This run uses the ASAP7 PDK with modified .lib files. The gates' delay, capacitance and power values were changed, so the results differ from those of the original ASAP7. The other PDK files (.lef, .gds, wire RC) are unchanged.

<file path="config.mk">
export PLATFORM = asap7
export DESIGN_NAME = serial_subtractor
export DESIGN_NICKNAME = d
export VERILOG_FILES = /design/src/rtl/serial_sub_pkg.sv /design/src/rtl/full_subtractor.sv /design/src/rtl/serial_subtractor.sv
export SDC_FILE = /design/constraint.sdc
export NUM_CORES = 1
export LEC_CHECK = 0
export ABC_AREA = 1
export BUFFER_PORTS_ARGS = -buffer_cell BUFx2_ASAP7_75t_R
export CAP_MARGIN = 20
export CORE_ASPECT_RATIO = 2
export CORE_MARGIN = 1.2
export CORE_UTILIZATION = 50
export CORNER = TC
export DETAILED_ROUTE_END_ITERATION = 6
export PLACE_DENSITY = 0.75
export SYNTH_ARGS = -nofsm -noshare
export SYNTH_HDL_FRONTEND = slang
export SYNTH_SLANG_ARGS = --single-unit
export TC_NLDM_LIB_FILES = /design/modified/asap7sc7p5t_AO_RVT_TT_nldm_211120.lib /design/modified/asap7sc7p5t_INVBUF_RVT_TT_nldm_220122.lib /design/modified/asap7sc7p5t_OA_RVT_TT_nldm_211120.lib /design/modified/asap7sc7p5t_SIMPLE_RVT_TT_nldm_211120.lib /design/modified/asap7sc7p5t_SEQ_RVT_TT_nldm_220123.lib
</file>
<file path="constraint.sdc">
# times in ps, capacitances in fF
create_clock -name clk -period 140 [get_ports clk]
set_input_delay 14 -clock clk [delete_from_list [all_inputs] [get_ports clk]]
set_output_delay 14 -clock clk [all_outputs]
set_load 0.5 [all_outputs]
</file>
<file path="src/rtl/serial_sub_pkg.sv">
// Shared definitions for the bit-serial subtractor: FSM states and default width.
package serial_sub_pkg;

    localparam int unsigned DEFAULT_WIDTH = 8;

    typedef enum logic [1:0] {
        IDLE  = 2'd0,
        SHIFT = 2'd1,
        HOLD  = 2'd2
    } state_e;

endpackage

</file>
<file path="src/rtl/full_subtractor.sv">
// One-bit full subtractor cell: diff = x1 - x2 - bin, with borrow out.
module full_subtractor (
    input  logic x1,
    input  logic x2,
    input  logic bin,
    output logic diff,
    output logic bout
);

    // Pure combinational cell, evaluated once per serial step.
    always_comb begin
        diff = x1 ^ x2 ^ bin;
        bout = (~x1 & x2) | (~(x1 ^ x2) & bin);
    end

endmodule

</file>
<file path="src/rtl/serial_subtractor.sv">
// Bit-serial unsigned subtractor with valid/ready handshakes on both sides.
// Operands are captured in IDLE, processed LSB first over WIDTH cycles in
// SHIFT, and the result is presented in HOLD until the consumer takes it.
module serial_subtractor
    import serial_sub_pkg::*;
#(
    parameter int WIDTH = DEFAULT_WIDTH
) (
    input  logic             clk,
    input  logic             rst,
    input  logic             in_valid,
    output logic             in_ready,
    input  logic [WIDTH-1:0] a,
    input  logic [WIDTH-1:0] b,
    input  logic             bin,
    output logic             out_valid,
    input  logic             out_ready,
    output logic [WIDTH-1:0] diff,
    output logic             bout
);

    localparam int CW = $clog2(WIDTH + 1);

    state_e           state_q, state_d;
    logic [CW-1:0]    cnt_q, cnt_d;
    logic             borrow_q, borrow_d;
    logic [WIDTH-1:0] a_q, a_d;
    logic [WIDTH-1:0] b_q, b_d;
    logic [WIDTH-1:0] sh_q, sh_d;
    logic [WIDTH-1:0] diff_q, diff_d;
    logic             bout_q, bout_d;

    logic             cell_diff;
    logic             cell_bout;
    logic             last_bit;
    logic [WIDTH:0]   sh_ext;

    full_subtractor u_cell (
        .x1   (a_q[0]),
        .x2   (b_q[0]),
        .bin  (borrow_q),
        .diff (cell_diff),
        .bout (cell_bout)
    );

    assign last_bit = (cnt_q == CW'(WIDTH - 1));
    // Result bits enter at the MSB; the extra top bit keeps WIDTH=1 legal.
    assign sh_ext   = {cell_diff, sh_q};

    // State and datapath registers with synchronous reset.
    always_ff @(posedge clk) begin
        if (rst) begin
            state_q  <= IDLE;
            cnt_q    <= '0;
            borrow_q <= 1'b0;
            a_q      <= '0;
            b_q      <= '0;
            sh_q     <= '0;
            diff_q   <= '0;
            bout_q   <= 1'b0;
        end else begin
            state_q  <= state_d;
            cnt_q    <= cnt_d;
            borrow_q <= borrow_d;
            a_q      <= a_d;
            b_q      <= b_d;
            sh_q     <= sh_d;
            diff_q   <= diff_d;
            bout_q   <= bout_d;
        end
    end

    // Next-state and datapath update; the visible result only changes when
    // the final bit completes, so diff/bout stay put during SHIFT.
    always_comb begin
        state_d  = state_q;
        cnt_d    = cnt_q;
        borrow_d = borrow_q;
        a_d      = a_q;
        b_d      = b_q;
        sh_d     = sh_q;
        diff_d   = diff_q;
        bout_d   = bout_q;
        case (state_q)
            IDLE: begin
                if (in_valid) begin
                    a_d      = a;
                    b_d      = b;
                    borrow_d = bin;
                    cnt_d    = '0;
                    state_d  = SHIFT;
                end
            end
            SHIFT: begin
                a_d      = a_q >> 1;
                b_d      = b_q >> 1;
                borrow_d = cell_bout;
                sh_d     = sh_ext[WIDTH:1];
                cnt_d    = cnt_q + CW'(1);
                if (last_bit) begin
                    diff_d  = sh_ext[WIDTH:1];
                    bout_d  = cell_bout;
                    state_d = HOLD;
                end
            end
            HOLD: begin
                if (out_ready) begin
                    state_d = IDLE;
                end
            end
            default: begin
                state_d = IDLE;
            end
        endcase
    end

    // Handshake outputs decoded from registered state only.
    always_comb begin
        in_ready  = (state_q == IDLE);
        out_valid = (state_q == HOLD);
        diff      = diff_q;
        bout      = bout_q;
    end

endmodule

</file>
<file path="asap7_excerpts/config.mk">
# From asap7/config.mk (excerpt)
# A value set with ?= is a default, which the design's own settings replace.
export DONT_USE_CELLS          = *x1p*_ASAP7* *xp*_ASAP7*
export DONT_USE_CELLS          += SDF* ICG*
export MIN_ROUTING_LAYER       ?= M2
export MIN_CLK_ROUTING_LAYER   ?= M4
export MAX_ROUTING_LAYER       ?= M7
</file>
<file path="asap7_excerpts/tech.lef">
# From asap7/lef/asap7_tech_1x_201209.lef (excerpt)
LAYER M2
  TYPE ROUTING ;
  DIRECTION HORIZONTAL ;
  WIDTH 0.018 ;
  PITCH 0.045 0.036 ;
END M2
LAYER M3
  TYPE ROUTING ;
  DIRECTION VERTICAL ;
  PITCH 0.036 ;
  WIDTH 0.018 ;
END M3
LAYER M4
  TYPE ROUTING ;
  DIRECTION HORIZONTAL ;
  PITCH 0.048 ;
  WIDTH 0.024 ;
END M4
LAYER M5
  TYPE ROUTING ;
  DIRECTION VERTICAL ;
  PITCH 0.048 ;
  WIDTH 0.024 ;
END M5
LAYER M6
  TYPE ROUTING ;
  DIRECTION HORIZONTAL ;
  PITCH 0.064 ;
  WIDTH 0.032 ;
END M6
LAYER M7
  TYPE ROUTING ;
  DIRECTION VERTICAL ;
  PITCH 0.064 ;
  WIDTH 0.032 ;
  TYPE ROUTING ;
  DIRECTION VERTICAL ;
END M7
# From asap7/lef/asap7sc7p5t_28_R_1x_220121a.lef (excerpt)
SITE asap7sc7p5t
  CLASS CORE ;
  SIZE 0.054 BY 0.270 ;
END asap7sc7p5t
</file>
<file path="asap7_excerpts/setRC.tcl">
# From asap7/setRC.tcl (excerpt)
# Resistance in kohm and capacitance in fF, per um of wire. Final timing uses extracted values instead.
set_layer_rc -layer M2 -resistance 4.62311E-02 -capacitance 1.84542E-01
set_layer_rc -layer M3 -resistance 3.63251E-02 -capacitance 1.53955E-01
set_layer_rc -layer M4 -resistance 2.03083E-02 -capacitance 1.89434E-01
set_layer_rc -layer M5 -resistance 1.93005E-02 -capacitance 1.71593E-01
set_layer_rc -layer M6 -resistance 1.18619E-02 -capacitance 1.76146E-01
set_layer_rc -layer M7 -resistance 1.25311E-02 -capacitance 1.47030E-01
set_wire_rc -signal -resistance 3.23151E-02 -capacitance 1.73323E-01
set_wire_rc -clock -resistance 5.13971E-02 -capacitance 1.44549E-01
</file>
<file path="asap7_excerpts/modified/cells.lib">
/* modified .lib: these are not the original PDK's values */
/* Excerpt of the modified library that the flow read. Cells: for some kinds of gate, the type with
   the most total area after synthesis of run 1. Some cells of the worst setup path after layout of
   run 1 are included. Some of that path's arcs have their delay table, with only the index points
   near the path's slews and loads. Of an arc's conditions, only those that set its delay on the
   path are kept. Further tables are examples, with their first few index points only. Units and
   nominal conditions, the same in each file, are given once. Everything else is left out. */
/* /design/modified/asap7sc7p5t_AO_RVT_TT_nldm_211120.lib (modified) */
library (asap7sc7p5t_AO_RVT_TT_nldm_211120) {
  delay_model : table_lookup;
  capacitive_load_unit (1,ff);
  leakage_power_unit : "1pW";
  time_unit : "1ps";
  voltage_unit : "1V";
  input_threshold_pct_fall : 50;
  input_threshold_pct_rise : 50;
  nom_voltage : 0.7;
  output_threshold_pct_fall : 50;
  output_threshold_pct_rise : 50;
  slew_lower_threshold_pct_fall : 10;
  slew_lower_threshold_pct_rise : 10;
  slew_upper_threshold_pct_fall : 90;
  slew_upper_threshold_pct_rise : 90;
  lu_table_template (delay_template_7x7_x1) {
    variable_1 : input_net_transition;
    variable_2 : total_output_net_capacitance;
  }
  power_lut_template (power_template_7x7_x1) {
    variable_1 : input_transition_time;
    variable_2 : total_output_net_capacitance;
  }
  cell (AOI211x1_ASAP7_75t_R) {
    area : 0.17496;
    pin (Y) {
      direction : output;
      function : "(!A1 * !B * !C) + (!A2 * !B * !C)";
      timing () {
        related_pin : "C";
        timing_sense : negative_unate;
        timing_type : combinational;
        when : "(!A1 * A2 * !B)";
        cell_rise (delay_template_7x7_x1) {
          index_1 ("5, 10");
          index_2 ("0.72, 1.44");
          values ( \
            "10.6954, 14.4669", \
            "11.8248, 15.6502" \
          );
        }
      }
    }
    pin (A1) {
      direction : input;
      capacitance : 0.6078;
    }
    pin (A2) {
      direction : input;
      capacitance : 0.669743;
    }
    pin (B) {
      direction : input;
      capacitance : 0.651697;
    }
    pin (C) {
      direction : input;
      capacitance : 0.713501;
    }
  }
  cell (AOI21x1_ASAP7_75t_R) {
    area : 0.11664;
    leakage_power () {
      value : 172.664;
    }
    pin (Y) {
      direction : output;
      function : "(!A1 * !B) + (!A2 * !B)";
      internal_power () {
        related_pin : "B";
        when : "(!A1 * !A2)";
        rise_power (power_template_7x7_x1) {
          index_1 ("5, 10");
          index_2 ("0.36, 0.72");
          values ( \
            "0.291706, 0.296245", \
            "0.285099, 0.290744" \
          );
        }
      }
    }
    pin (A1) {
      direction : input;
      capacitance : 0.823265;
    }
    pin (A2) {
      direction : input;
      capacitance : 0.712834;
    }
    pin (B) {
      direction : input;
      capacitance : 0.839434;
    }
  }
}
/* /design/modified/asap7sc7p5t_INVBUF_RVT_TT_nldm_220122.lib (modified) */
library (asap7sc7p5t_INVBUF_RVT_TT_nldm_211120) {
  lu_table_template (delay_template_7x7_x1) {
    variable_1 : input_net_transition;
    variable_2 : total_output_net_capacitance;
  }
  cell (BUFx6f_ASAP7_75t_R) {
    area : 0.1458;
    leakage_power () {
      value : 495.219;
    }
    pin (Y) {
      direction : output;
      function : "A";
      timing () {
        related_pin : "A";
        timing_sense : positive_unate;
        timing_type : combinational;
        cell_rise (delay_template_7x7_x1) {
          index_1 ("5, 10");
          index_2 ("2.88, 5.76");
          values ( \
            "9.25401, 10.7796", \
            "10.3445, 11.8669" \
          );
        }
      }
    }
    pin (A) {
      direction : input;
      capacitance : 0.805923;
    }
  }
  cell (INVx1_ASAP7_75t_R) {
    area : 0.04374;
    leakage_power () {
      value : 61.3906;
    }
    pin (Y) {
      direction : output;
      function : "!A";
      timing () {
        related_pin : "A";
        timing_sense : negative_unate;
        timing_type : combinational;
        cell_rise (delay_template_7x7_x1) {
          index_1 ("10, 20, 40");
          index_2 ("0.72, 1.44");
          values ( \
            "6.69851, 8.94424", \
            "8.92676, 11.7568", \
            "12.0812, 15.9379" \
          );
        }
      }
    }
    pin (A) {
      direction : input;
      capacitance : 0.43395;
    }
  }
}
/* /design/modified/asap7sc7p5t_OA_RVT_TT_nldm_211120.lib (modified) */
library (asap7sc7p5t_OA_RVT_TT_nldm_211120) {
  lu_table_template (delay_template_7x7_x1) {
    variable_1 : input_net_transition;
    variable_2 : total_output_net_capacitance;
  }
  cell (OAI21x1_ASAP7_75t_R) {
    area : 0.11664;
    leakage_power () {
      value : 200.322;
    }
    pin (Y) {
      direction : output;
      function : "(!A1 * !A2) + (!B)";
      timing () {
        related_pin : "A1";
        timing_sense : negative_unate;
        timing_type : combinational;
        cell_rise (delay_template_7x7_x1) {
          index_1 ("5, 10");
          index_2 ("0.72, 1.44");
          values ( \
            "10.0217, 12.786", \
            "11.4931, 14.2852" \
          );
        }
      }
    }
    pin (A1) {
      direction : input;
      capacitance : 0.934416;
    }
    pin (A2) {
      direction : input;
      capacitance : 0.800097;
    }
    pin (B) {
      direction : input;
      capacitance : 1.05058;
    }
  }
}
/* /design/modified/asap7sc7p5t_SIMPLE_RVT_TT_nldm_211120.lib (modified) */
library (asap7sc7p5t_SIMPLE_RVT_TT_nldm_211120) {
  lu_table_template (delay_template_7x7_x1) {
    variable_1 : input_net_transition;
    variable_2 : total_output_net_capacitance;
  }
  power_lut_template (power_template_7x7_x1) {
    variable_1 : input_transition_time;
    variable_2 : total_output_net_capacitance;
  }
  cell (AND2x2_ASAP7_75t_R) {
    area : 0.08748;
    leakage_power () {
      value : 305.563;
    }
    pin (Y) {
      direction : output;
      function : "(A * B)";
      timing () {
        related_pin : "B";
        timing_sense : positive_unate;
        timing_type : combinational;
        cell_fall (delay_template_7x7_x1) {
          index_1 ("10, 20");
          index_2 ("1.44, 2.88, 5.76");
          values ( \
            "13.4536, 15.4762, 18.9179", \
            "15.8421, 17.8515, 21.3028" \
          );
        }
      }
      internal_power () {
        related_pin : "B";
        rise_power (power_template_7x7_x1) {
          index_1 ("5, 10, 20");
          index_2 ("1.44, 2.88, 5.76");
          values ( \
            "0.175097, 0.183024, 0.191141", \
            "0.171715, 0.179555, 0.187858", \
            "0.165623, 0.170173, 0.177414" \
          );
        }
      }
    }
    pin (A) {
      direction : input;
      capacitance : 0.425327;
    }
    pin (B) {
      direction : input;
      capacitance : 0.463163;
    }
  }
  cell (FAx1_ASAP7_75t_R) {
    area : 0.20412;
    leakage_power () {
      value : 498.644;
    }
    pin (CON) {
      direction : output;
      function : "(!A * !B) + (!A * !CI) + (!B * !CI)";
    }
    pin (SN) {
      direction : output;
      function : "(A * B * !CI) + (A * !B * CI) + (!A * B * CI) + (!A * !B * !CI)";
      timing () {
        related_pin : "A";
        timing_sense : positive_unate;
        timing_type : combinational;
        when : "(!B * CI)";
        cell_rise (delay_template_7x7_x1) {
          index_1 ("5, 10, 20");
          index_2 ("0.72, 1.44, 2.88");
          values ( \
            "22.7442, 31.0985, 47.6668", \
            "23.6673, 32.0309, 48.6256", \
            "25.1621, 33.6169, 50.2809" \
          );
        }
      }
    }
    pin (A) {
      direction : input;
      capacitance : 1.20579;
    }
    pin (B) {
      direction : input;
      capacitance : 1.31783;
    }
    pin (CI) {
      direction : input;
      capacitance : 0.986344;
    }
  }
  cell (NAND2x1_ASAP7_75t_R) {
    area : 0.08748;
    leakage_power () {
      value : 202.543;
    }
    pin (Y) {
      direction : output;
      function : "(!A) + (!B)";
      timing () {
        related_pin : "A";
        timing_sense : negative_unate;
        timing_type : combinational;
        cell_rise (delay_template_7x7_x1) {
          index_1 ("5, 10, 20");
          index_2 ("0.72, 1.44");
          values ( \
            "8.40545, 10.8065", \
            "9.79493, 12.2747", \
            "12.7581, 15.1911" \
          );
        }
      }
    }
    pin (A) {
      direction : input;
      capacitance : 0.673324;
    }
    pin (B) {
      direction : input;
      capacitance : 0.673425;
    }
  }
  cell (NOR2x1_ASAP7_75t_R) {
    area : 0.08748;
    leakage_power () {
      value : 114.067;
    }
    pin (Y) {
      direction : output;
      function : "(!A * !B)";
      timing () {
        related_pin : "B";
        timing_sense : negative_unate;
        timing_type : combinational;
        cell_fall (delay_template_7x7_x1) {
          index_1 ("20, 40");
          index_2 ("0.72, 1.44, 2.88");
          values ( \
            "10.3971, 13.2023, 17.6816", \
            "13.5977, 17.4212, 23.3218" \
          );
        }
      }
    }
    pin (A) {
      direction : input;
      capacitance : 0.991346;
    }
    pin (B) {
      direction : input;
      capacitance : 1.00701;
    }
  }
  cell (OR3x1_ASAP7_75t_R) {
    area : 0.08748;
    leakage_power () {
      value : 170.901;
    }
    pin (Y) {
      direction : output;
      function : "(A) + (B) + (C)";
      timing () {
        related_pin : "A";
        timing_sense : positive_unate;
        timing_type : combinational;
        cell_rise (delay_template_7x7_x1) {
          index_1 ("5, 10, 20");
          index_2 ("0.72, 1.44, 2.88");
          values ( \
            "7.71673, 9.4917, 12.8648", \
            "8.68863, 10.4602, 13.8387", \
            "10.3561, 12.132, 15.5142" \
          );
        }
      }
    }
    pin (A) {
      direction : input;
      capacitance : 0.597424;
    }
    pin (B) {
      direction : input;
      capacitance : 0.558593;
    }
    pin (C) {
      direction : input;
      capacitance : 0.558881;
    }
  }
}
/* /design/modified/asap7sc7p5t_SEQ_RVT_TT_nldm_220123.lib (modified) */
library (asap7sc7p5t_SEQ_RVT_TT_nldm_220123) {
  lu_table_template (delay_template_7x7) {
    variable_1 : input_net_transition;
    variable_2 : total_output_net_capacitance;
  }
  power_lut_template (passive_power_template_7x1) {
    variable_1 : input_transition_time;
  }
  cell (DFFHQNx1_ASAP7_75t_R) {
    area : 0.2916;
    leakage_power () {
      value : 590.424;
    }
    pin (QN) {
      direction : output;
      function : "IQN";
      timing () {
        related_pin : "CLK";
        timing_sense : non_unate;
        timing_type : rising_edge;
        cell_fall (delay_template_7x7) {
          index_1 ("10, 20");
          index_2 ("1.44, 2.88");
          values ( \
            "50.2718, 58.2558", \
            "53.4138, 61.3961" \
          );
        }
      }
    }
    pin (CLK) {
      direction : input;
      capacitance : 0.455747;
      internal_power () {
        when : "(!D * !QN)";
        fall_power (passive_power_template_7x1) {
          index_1 ("5, 10");
          values ( \
            "0.814849, 0.809975" \
          );
        }
      }
    }
    pin (D) {
      direction : input;
      capacitance : 0.536469;
    }
    ff (IQN,IQNN) {
      clocked_on : "CLK";
      next_state : "!D";
    }
  }
}
</file>
Results with the modified .lib:
After elaboration in Yosys (flattened, before gate mapping)
Cells that the tools add are included.

storage, ports and cells
  input bits = 21
  output and inout port bits = 11
  latch bits = 0
  logic and storage cells = 39
  register bits = 40
  memory bits (writable) = 0
  memories = 0
  memory bits (read-only) = 0

cells by class
  reduce and logical (&&, ||, !) cells = 5
  $lt $le $gt $ge = 0
  multiplexer cells = 12
  bitwise logic cells = 7
  equality and inequality tests = 6
  add/subtract/negate cells = 1
  shifts and indexed selects = 0
  divide/modulo/power cells = 0
  multiply operators = 0

operators by type and width
  cell                                                    number
  case mux 8 bit (2 select lines)                         2
  2-to-1 mux 8 bit                                        2
  case mux 4 bit (2 select lines)                         1
  2-to-1 mux 2 bit                                        3
  case mux 2 bit (3 select lines)                         1
  adder 4 x 1 -> 4 bit (second input constant)            1
  equality test 4 x 3 -> 1 bit (second input constant)    1
  2-to-1 mux 4 bit                                        1
  inequality test 2 bit (second input constant)           2
  AND reduction 2 bit                                     2
  AND reduction 3 bit                                     1
  bitwise AND 1 bit                                       2
  equality test 2 x 1 -> 1 bit (second input constant)    1
  equality test 2 bit (second input constant)             1
  zero test 2 bit                                         1
  inequality test 2 x 1 -> 1 bit (second input constant)  1
  inverter 1 bit                                          2
  case mux 1 bit (2 select lines)                         1
  nonzero test 2 bit                                      1
  XOR 1 bit                                               2
  2-to-1 mux 1 bit                                        1
  bitwise OR 1 bit                                        1

Logic depth before layout (Yosys ltp)
Gate-level depths: netlist of run 1.

  depth after elaboration = 5
  gate-level depth with buffers = 7

Cells and area by module
From an unflattened synthesis of run 1, not the netlist that was laid out.

second synthesis, totals
  cell total of the unflattened synthesis = 216
  area total of the unflattened synthesis = 27.892 um2

by module, submodules not included
  module             area an instance (um2)  instances  cells each
  serial_subtractor  27.512                  1          213
  full_subtractor    0.379                   1          3

Least setup slack after synthesis of run 1
OpenSTA, ideal clock, no wires.

  path kind = register to register
  from = register state_q[0]
  to = register sh_q[2]
  clock period less this slack = 151.0 ps
  buffers on the path = 1
  arrival = 131.4 ps
  stages on the path, launching flop included = 6
  setup slack = -11.0 ps
  path through = DFFHQNx1 INVx3 NAND2x2 BUFx3 AO21x1 AOI21x1

on the way
  cells in the longest elaborated chain, start to end = 1

RTL lines
  element                       line                     text
  from (decl)                   serial_subtractor.sv:24  state_e state_q, state_d;
  from (signal assigned)        serial_subtractor.sv:62  state_q <= state_d;
  equality test 2 x 1 -> 1 bit  serial_subtractor.sv:84  case (state_q)
  to (signal assigned)          serial_subtractor.sv:58  sh_q <= '0;
  to (signal assigned)          serial_subtractor.sv:67  sh_q <= sh_d;
  to (decl)                     serial_subtractor.sv:29  logic [WIDTH-1:0] sh_q, sh_d;

Every way passes these cells.
A chain may end at the register's enable or synchronous reset.

Final worst setup path of run 1
  from = register b_q[0]
  to = register diff_q[7], in the netlist diff[7]

on the way
  cells in the longest elaborated chain, start to end = 2

RTL lines
  element                  line                     text
  from (decl)              serial_subtractor.sv:28  logic [WIDTH-1:0] b_q, b_d;
  from (signal assigned)   serial_subtractor.sv:57  b_q <= '0;
  from (signal assigned)   serial_subtractor.sv:66  b_q <= b_d;
  XOR 1 bit (2 in series)  full_subtractor.sv:12    diff = x1 ^ x2 ^ bin;
  net cell_diff            serial_subtractor.sv:33  logic cell_diff;
  to (signal assigned)     serial_subtractor.sv:68  diff_q <= diff_d;
  to (decl)                serial_subtractor.sv:30  logic [WIDTH-1:0] diff_q, diff_d;

The timed path passes the listed nets, and every way through them passes these cells.

Cells and area after synthesis of run 1, for the excerpt's cell types
cells by type
  cell type         number  area (um2)
  DFFHQNx1          39      11.372
  AOI21x1           38      4.432
  AND2x2            21      1.837
  OR3x1             19      1.662
  NAND2x1           18      1.575
  NOR2x1            15      1.312
  BUFx6f            6       0.875
  INVx1             16      0.700
  AOI211x1          2       0.350
  FAx1              1       0.204
  OAI21x1           1       0.117
  other types (13)  52      5.526
  total             228     29.962

Cell delays on the worst setup path of the routed design of run 1
Extracted parasitics: loads include the wires, and delays are computed at the effective capacitance, not at the whole load.

start of the path
  path kind = register to register
  launch clock arrival = 30.0 ps

arc by arc
  cell type  pins       transitions   wire delay to the input (ps)  input slew (ps)  fanout  output load (fF)  arc delay (ps)
  DFFHQNx1   CLK -> QN  rise -> fall  0.0                           19.7             2       1.56              53.9
  INVx1      A -> Y     fall -> rise  0.1                           24.9             1       1.24              11.9
  FAx1       A -> SN    rise -> rise  0.1                           13.5             1       1.38              31.7
  NOR2x1     B -> Y     rise -> fall  0.2                           34.0             2       1.42              16.0
  AND2x2     B -> Y     fall -> fall  0.1                           16.4             1       0.94              14.3
  AOI211x1   C -> Y     fall -> rise  0.1                           5.4              1       0.78              11.1

end of the path
  arrival = 169.6 ps
  required time = 159.0 ps
  setup slack = -10.6 ps

Results with the modified .lib:
==> results of run 1 <==
-- metal layers --
| metal | track usage | part of all wire |
|---|---|---|
| M7 | 0 | 0 |
| M6 | 0 | 0 |
| M5 | 0.02935 | 0.045 |
| M4 | 0.02844 | 0.072 |
| M3 | 0.1401 | 0.55 |
| M2 | 0.1173 | 0.33 |
-- placed cells by master (no fill, tap or decap), types with 7 or more instances in the layout --
| master | netlist | layout |
|---|---|---|
| NOR2x1 | 15 | 14 |
| BUFx2 | 4 | 38 |
| BUFx6f | 6 | 32 |
| AO21x1 | 10 | 10 |
| AND2x4 | 12 | 15 |
| NAND2x2 | 2 | 7 |
| DFFHQNx1 | 39 | 39 |
| INVx1 | 16 | 16 |
| OR3x1 | 19 | 19 |
| AND2x2 | 21 | 18 |
| OR4x1 | 7 | 7 |
| NAND2x1 | 18 | 13 |
| AOI21x1 | 38 | 38 |
-- kinds of logic after synthesis --
| family | after synthesis | share of synthesized area |
|---|---|---|
| AO/OA/AOI/OAI | 51 | 0.1927 |
| adder cells (fa/ha/maj) | 1 | 0.006813 |
| buffers and inverters | 38 | 0.09927 |
| flip-flops | 39 | 0.3796 |
| AND/OR/NAND/NOR | 99 | 0.3217 |
-- cell type report --
| type | count | area share |
|---|---|---|
| multi-input cells | 151 | 0.4058 |
| flip-flops and latches | 39 | 0.2859 |
| repair buffers | 71 | 0.2093 |
| well taps | 78 | 0.05718 |
| inverters | 22 | 0.02933 |
| clock buffers | 5 | 0.009164 |
| clock inverters | 2 | 0.003299 |
-- path summary, 6_finish.rpt --
path | end | from | slack (ps) | cells past startpoint
worst min-delay path | b_q[7]$_SDFFE_PP0P_ | b[7] | 3 | 4
worst max-delay path | diff[7]$_SDFFE_PP0P_ | b_q[0]$_SDFFE_PP0P_ | -11 | 5
worst max register to register | diff[7]$_SDFFE_PP0P_ | b_q[0]$_SDFFE_PP0P_ | -11 | 5
worst min register to register | sh_q[4]$_SDFFE_PP0P_ | sh_q[5]$_SDFFE_PP0P_ | 49 | 1
-- critical path, delay by kind of cell (launching register included) --
family          cells  cell delay, ps
compound gates      1              11
fa+ha+maj           1              32
buf+inv             1              12
flops               1              54
simple gates        2              30
-- sequential cells by signal, indices dropped and copies added (netlist names) --
signal    flops
borrow_q      1
b_q           8
a_q           8
cnt_q         4
bout          1
sh_q          7
diff          8
state_q       2
-- power by group through the flow --
| stage | clock (mW) | sequential (mW) | combinational (mW) |
|---|---|---|---|
| after floorplan | 0 | 0.537 | 0.121 |
| after global placement | 0 | 0.538 | 0.152 |
| after detailed placement | 0 | 0.538 | 0.154 |
| after CTS | 0.139 | 0.520 | 0.167 |
| after global routing | 0.148 | 0.521 | 0.182 |
| final | 0.135 | 0.520 | 0.174 |
-- what timing repair did --
| action | CTS | global route |
|---|---|---|
| setup endpoints to repair | 30 | 37 |
| gates resized for setup | 14 | 7 |
| pin swaps | 6 | 11 |
| hold buffers | 3 | 1 |
| cloned | 0 | 2 |
| setup buffers | 3 | 4 |
| endpoints found under the hold margin | 3 | 1 |
==> out/results.txt, run 1 <==
Clock Tree Buf Depth: 2
Clock Sinks: 39
vias per cell: 5.516
Setup TNS Final: -108.4 ps
relative slew slack: 0.7912
NetSw: 0.1811 mW
DRT iter0 DRCs: 3
Diodes inserted: 0
cell area after layout: 39.77 sq um
top-area cell type share of the netlist area: 0.3796
routed len/inst: 1.399 um
io pins: 32
setup slack after placement: -13.45 ps
M3 routed wirelength: 285 um
Fill cells: 307
Max Cap Violations: 0
Async SR Flop Fraction: 0
Setup Skew: 2.494 ps
Final setup violation count: 17
Reg area: 11.37 sq um
fmax: 6.642 GHz
post-route antenna net violation count: 0
# rows: 39
Starting Density: 0.5269
CP peak stage delay: 54 ps
CTS tree: built
routed via count: 2030
wl on M2: 168 um
worst-skew pair later-pin latency: 31 ps
Post-Layout Cell Count: 368
sequential share of power: 0.627
Die Area: 105.1 sq um
final hold viol count: 0
M4 wire len: 37 um
top cells by area, synth: DFFHQNx1 (38%), AOI21x1 (15%), AND2x2 (6.1%)
first-pass GRT wire length: 872 um
vias in the first global route: 2070
Worst Path Class, Setup: flip-flop to flip-flop
Syn-to-layout area delta: 32.75%
Max VDD drop: 0.01403 V
post-synthesis sequential area ratio: 0.3796
DP HPWL: 388.2 um
Cell Area, Synth: 29.96 sq um
Post-Route Utilization: 0.6995
class of the worst hold path: primary input to flip-flop
final wirelength: 515 um
Pwr Total: 0.8292 mW
Cell variety after synth: 24
PortBufs: 31
clock power share: 0.163
most instantiated cells after synthesis: DFFHQNx1 (39), AOI21x1 (38), AND2x2 (21), OR3x1 (19), NAND2x1 (18)
H-tree levels: 2
area of the multi-input gates: 16.14 sq um
placed cell count: 348
status: finished with violations
ys flop type: DFFHQNx1
Residual DRC: 0
TritonRoute pass-1 iters: 3
leakage power: 67.86 nW
routability cong.: 0.4560
Yosys reg bits: 39
failing checks: setup timing
Core Region: 56.86 sq um
fin crit share: 1.075
synthesized area per cell: 0.1314 sq um
Pint: 0.6480 mW
RSZ-0062 raised after global routing: yes
Worst-Margin Slew: 66.80 ps
Critical Path End Type: flip-flop
count leader, synth: DFFHQNx1
combinational share of power: 0.210
Final WS setup: -10.56 ps
Post-DP Area: 36.68 sq um
post-synthesis cell count: 228
total CTS buffers: 5
Final Slew Violations: 0
Die W: 7.873 um
root buffer cell: BUFx2
largest net degree at the start of global routing: 25
switch share: 0.2184
Final nets: 312
total gr overflow: 0
CP max FO: 2
layout cell share with drive strength beyond 1: 0.4379
Post-Syn Nets: 250
crit start category: flip-flop
Syn. warnings: 1
crit path DAT: 170 ps
Crit path required time: 159 ps
total track usage: 0.06503
CTS clk-pin slew, worst paths: 21 ps
hold_ws: 2.982 ps
PwrDens: 20850 nW/um^2
die height: 13.35 um
largest area contributor in the netlist: DFFHQNx1
slowest CP cell: DFFHQNx1
Final min period: 150.6 ps
crit-path cells: INVx1, FAx1, NOR2x1, AND2x2, AOI211x1
(Power assumes the default switching activity.)
==> run 2: changes to the inputs <==
--- a/config.mk
+++ b/config.mk
@@ -13,7 +13,8 @@
 export CORE_UTILIZATION = 50
 export CORNER = TC
 export DETAILED_ROUTE_END_ITERATION = 6
-export PLACE_DENSITY = 0.75
+export PLACE_DENSITY_LB_ADDON = 0.05
+export RECOVER_POWER = 50
 export SYNTH_ARGS = -nofsm -noshare
 export SYNTH_HDL_FRONTEND = slang
 export SYNTH_SLANG_ARGS = --single-unit
Results with the modified .lib:
==> run 2 against run 1 <==
The flow still finishes with violations (setup timing). Sequential cell count is the same. Hold slack got worse by 1.0 ps. Die area stayed put. Final cell count is the same. Clock-buffer cell count unchanged. Cell area up 0.95%.
==> out/results.txt, run 2 (synthesis results as in run 1) <==
Die W: 7.873 um
root buffer cell: BUFx2
fmax: 6.694 GHz
Worst R2R Path Depth: 6
Final min period: 149.4 ps
Setup Skew: 2.886 ps
fin crit share: 1.067
routed via count: 2026
Max VDD drop: 0.01135 V
Final setup violation count: 25
crit start category: flip-flop
routability cong.: 0.4606
total gr overflow: 0
Final WS setup: -9.379 ps
layout cell share with drive strength beyond 1: 0.4655
TritonRoute pass-1 iters: 2
relative slew slack: 0.8108
Crit path required time: 162 ps
CTS tree: built
class of the worst hold path: primary input to flip-flop
vias per cell: 5.505
RSZ-0062 raised after global routing: yes
Diodes inserted: 0
die height: 13.35 um
# rows: 39
H-tree levels: 2
first-pass GRT wire length: 882 um
setup slack after placement: -10.85 ps
final hold viol count: 0
Fill cells: 305
routed len/inst: 1.465 um
DRT iter0 DRCs: 17
Max Cap Violations: 0
Final Slew Violations: 0
Final nets: 311
most common cell after layout, fill and taps aside: DFFHQNx1
worst-skew pair later-pin latency: 31 ps
PortBufs: 31
io pins: 32
hold endpoint: b_q[7]$_SDFFE_PP0P_
most frequent cells in the layout: DFFHQNx1 (39), AOI21x1 (38), BUFx2 (38), BUFx6f (32), OR3x1 (19)
total CTS buffers: 5
CP max FO: 9
WHS Path Cells: 4
Worst Path Class, Setup: flip-flop to flip-flop
Clock Tree Buf Depth: 2
Worst-Margin Slew: 60.55 ps
Post-Layout Cell Count: 368
failing checks: setup timing
Core Region: 56.86 sq um
reg2reg end: a_q[1]$_SDFFE_PP0P_
reg2reg start: state_q[1]$_SDFFE_PP0P_
Starting Density: 0.5269
post-route antenna net violation count: 0
vias in the first global route: 2016
DP HPWL: 377.3 um
R2R setup slack: -9 ps
largest net degree at the start of global routing: 26
final wirelength: 539 um
PwrDens: 21180 nW/um^2
status: finished with violations
Syn-to-layout area delta: 34.01%
Critical Path End Type: flip-flop
crit path DAT: 172 ps
Clock Sinks: 39
CTS clk-pin slew, worst paths: 24 ps
total track usage: 0.06473
Die Area: 105.1 sq um
hold_sp: b[7]
Residual DRC: 0
placed cell count: 344
leakage power: 69.29 nW
run 2: cell types whose count changed in the layout (fill, tap and decap cells not counted), sizes merged:
cell,change
BUF,-1
INV,+1
run 2: where the power goes:
part           switching (mW)  internal (mW)
Sequential             0.0149          0.504
Clock                   0.111         0.0451
Combinational          0.0702          0.105
run 2: worst max path at each step:
stage / cells past startpoint / from / endpoint / slack (ps)
after global routing: 6 / state_q[1]$_SDFFE_PP0P_ / a_q[1]$_SDFFE_PP0P_ / -13
final: 6 / state_q[1]$_SDFFE_PP0P_ / a_q[1]$_SDFFE_PP0P_ / -9
after detailed placement: 5 / b_q[0]$_SDFFE_PP0P_ / diff[7]$_SDFFE_PP0P_ / -11
after global placement: 5 / b_q[0]$_SDFFE_PP0P_ / diff[7]$_SDFFE_PP0P_ / -7
after CTS: 6 / state_q[1]$_SDFFE_PP0P_ / b_q[5]$_SDFFE_PP0P_ / -6
after floorplan: 5 / state_q[0]$_SDFFE_PP0P_ / sh_q[2]$_SDFFE_PP0P_ / -8
run 2: repair_timing:
action | 4_1_cts | 5_1_grt
setup buffers | 4 | 4
cloned | 2 | 2
hold buffers | 4 | 0
setup endpoints to repair | 23 | 37
resized for setup | 17 | 20
pin swaps | 8 | 7
endpoints found under the hold margin | 3 | 0
run 2: critical path, cell delays in order (launching register included):
cell and delay, ps:
DFFHQNx1 52, BUFx6f 13, INVx5 4, AO21x2 28, BUFx12f 13, AOI21x1 12, AND2x4 13
run 2: cell type report:
cell class,instances,area [sq um],area share
clock buffer,5,0.3645,0.009078
clock inverter,3,0.2916,0.007262
inverter,22,1.196,0.02977
multi-input combinational,151,16.62,0.4139
sequential,39,11.37,0.2832
tap,78,2.274,0.05664
timing repair buffer,70,8.034,0.2001
run 2: layer usage:
layer,global-route usage,vias to the layer above,routed length (um)
M1,-,854,-
M2,0.1178,1090,180
M3,0.1492,60,311
M4,0.01950,22,25
M5,0.02356,0,22
M6,0,0,0
M7,0,-,0
run 2: stage by stage:
step / hold WS [ps] / setup TNS (ps) / util / power (mW) / area [sq um]
2_1_floorplan: 18.50 / -245.5 / - / 0.6580 / 30.28
3_3_place_gp: 28.96 / -49.05 / 0.6349 / 0.6871 / 36.10
3_5_place_dp: 29.32 / -78.42 / 0.6349 / 0.6881 / 36.10
4_1_cts: 1.506 / -90.77 / 0.6792 / 0.8470 / 38.62
5_1_grt: 0.6321 / -276.7 / 0.7062 / 0.8698 / 40.15
6_report: 1.985 / -128.3 / 0.7062 / 0.8505 / 40.15
==> run 3: changes to the inputs <==
--- a/config.mk
+++ b/config.mk
@@ -9,8 +9,8 @@
 export BUFFER_PORTS_ARGS = -buffer_cell BUFx2_ASAP7_75t_R
 export CAP_MARGIN = 20
 export CORE_ASPECT_RATIO = 2
-export CORE_MARGIN = 1.2
-export CORE_UTILIZATION = 50
+export CORE_MARGIN = 1
+export CORE_UTILIZATION = 42
 export CORNER = TC
 export DETAILED_ROUTE_END_ITERATION = 6
 export PLACE_DENSITY_LB_ADDON = 0.05
Results with the modified .lib:
==> run 3 against run 2 <==
The run still ends with setup timing unresolved. Clock skew down 0.84 ps. Global-route usage down 0.24 points. Combinational power up 2%. Sequential share of layout area down 0.37 points. Clock-buffer cell count unchanged. Highest routed layer unchanged.
==> out/results.txt, run 3 (synthesis results as in run 1) <==
Max Cap Violations: 0
routed via count: 1972
routed len/inst: 1.382 um
vias per cell: 5.162
most common cell after layout, fill and taps aside: DFFHQNx1
class of the worst hold path: primary input to flip-flop
Clock Sinks: 39
CP most frequent cell: BUFx6f
Max VDD drop: 0.005265 V
vias in the first global route: 2028
final wirelength: 528 um
Final Slew Violations: 0
combinational share of power: 0.207
DP HPWL: 379.8 um
NetSw: 0.1860 mW
Residual DRC: 0
fin crit share: 1.060
hold endpoint: diff[4]$_SDFFE_PP0P_
clock power share: 0.189
CTS tree: built
total CTS buffers: 5
CP peak stage delay: 49 ps
root buffer cell: BUFx4
DRT iter0 DRCs: 25
Top delay family on crit path: flip-flops
Final min period: 148.4 ps
Die Area: 111.2 sq um
crit start category: flip-flop
total track usage: 0.06229
total gr overflow: 0
status: finished with violations
PwrDens: 21320 nW/um^2
routability cong.: 0.5111
hold_ws: 2.248 ps
Worst Setup SP: state_q[1]$_SDFFE_PP0P_
io pins: 32
Worst-Margin Slew: 48.85 ps
reg2reg end: a_q[5]$_SDFFE_PP0P_
Crit path required time: 165 ps
worst-skew pair later-pin latency: 33 ps
final hold viol count: 0
leakage power: 68.85 nW
CP max FO: 8
TritonRoute pass-1 iters: 3
Buf+Inv Stages, Crit Path: 3
CTS clk-pin slew, worst paths: 15 ps
hold_sp: rst
crit path DAT: 173 ps
largest net degree at the start of global routing: 23
Worst Path Class, Setup: flip-flop to flip-flop
Post-Route Utilization: 0.5899
fmax: 6.739 GHz
layout cell share with drive strength beyond 1: 0.4696
Core Region: 68.96 sq um
most frequent cells in the layout: DFFHQNx1 (39), AOI21x1 (38), BUFx6f (36), BUFx2 (34), AND2x2 (21)
switch share: 0.2144
die height: 13.94 um
relative slew slack: 0.8474
Pint: 0.6813 mW
failing checks: setup timing
Worst R2R Path Depth: 6
Setup Skew: 2.049 ps
sequential share of power: 0.605
crit-path cells: BUFx6f, INVx5, AO21x2, BUFx6f, AOI21x1, AND2x4
Final WS setup: -8.382 ps
Clock Tree Buf Depth: 2
Die W: 7.972 um
Final setup violation count: 33
Diodes inserted: 0
reg2reg start: state_q[1]$_SDFFE_PP0P_
placed cell count: 359
Fill cells: 378
first-pass GRT wire length: 866 um
post-route antenna net violation count: 0
Critical Path End Type: flip-flop
R2R setup slack: -8 ps
RSZ-0062 raised after global routing: yes
Syn-to-layout area delta: 35.77%
slowest CP cell: DFFHQNx1
WHS Path Cells: 2
H-tree levels: 2
Starting Density: 0.4345
PortBufs: 31
# rows: 43
Final nets: 317
Post-Layout Cell Count: 382
-- run 3: cell types whose count changed in the layout (fill, tap and decap cells not counted), moves of 2 or more --
cell	change
INVx4	-4
AND2x2	+5
INVx2	+2
AND2x4	-5
BUFx4	+5
BUFx6f	+4
BUFx2	-4
-- run 3: through the flow --
step	instance area, sq um	TNS [ps]	setup WS, ps	total power [mW]
2_1_floorplan	30.28	-245.5	-8.116	0.6580
3_3_place_gp	37.35	-179.9	-10.20	0.6946
3_5_place_dp	37.35	-211.0	-11.90	0.6948
4_1_cts	39.22	-108.8	-8.042	0.8640
5_1_grt	40.68	-340.9	-12.59	0.8926
6_report	40.68	-160.7	-8.382	0.8673
-- run 3: power by group through the flow --
| stage | clock network [mW] | registers [mW] | logic, mW |
|---|---|---|---|
| finish | 0.164 | 0.524 | 0.179 |
| global route | 0.180 | 0.525 | 0.188 |
| CTS | 0.170 | 0.525 | 0.170 |
| detailed placement | 0 | 0.538 | 0.157 |
| global placement | 0 | 0.538 | 0.156 |
| floorplan | 0 | 0.537 | 0.121 |
-- run 3: layout make-up --
| class | instances | area (sq um) | area share |
|---|---|---|---|
| sequential | 39 | 11.37 | 0.2796 |
| inverter | 22 | 1.196 | 0.02939 |
| clock buffer | 5 | 0.5103 | 0.01254 |
| tap | 86 | 2.508 | 0.06165 |
| clock inverter | 3 | 0.1604 | 0.003943 |
| timing repair buffer | 75 | 8.515 | 0.2093 |
| multi-input combinational | 152 | 16.42 | 0.4036 |
-- run 3: what timing repair did --
action | 4_1_cts | 5_1_grt
setup buffers | 2 | 2
gates resized for setup | 13 | 19
pin swaps | 8 | 9
cloned | 2 | 5
setup endpoints to repair | 31 | 39
hold endpoints to repair | 3 | 0
hold buffers | 4 | 0
-- run 3: how the worst max path moves through the flow --
stage / end / slack [ps] / cells after the start
floorplan: sh_q[2]$_SDFFE_PP0P_ / -8 / 5
finish: a_q[5]$_SDFFE_PP0P_ / -8 / 6
detailed placement: diff[7]$_SDFFE_PP0P_ / -12 / 5
CTS: a_q[6]$_SDFFE_PP0P_ / -8 / 5
global route: b_q[3]$_SDFFE_PP0P_ / -13 / 6
global placement: diff[7]$_SDFFE_PP0P_ / -10 / 5
-- run 3: per-layer routing --
layer  vias to the layer above  routed length, um  track usage
M7                           -                  0            0
M6                           0                  0            0
M5                           0                 23      0.02969
M4                          22                 24      0.02151
M3                          52                292       0.1346
M2                        1031                188       0.1166
M1                         867                  -            -
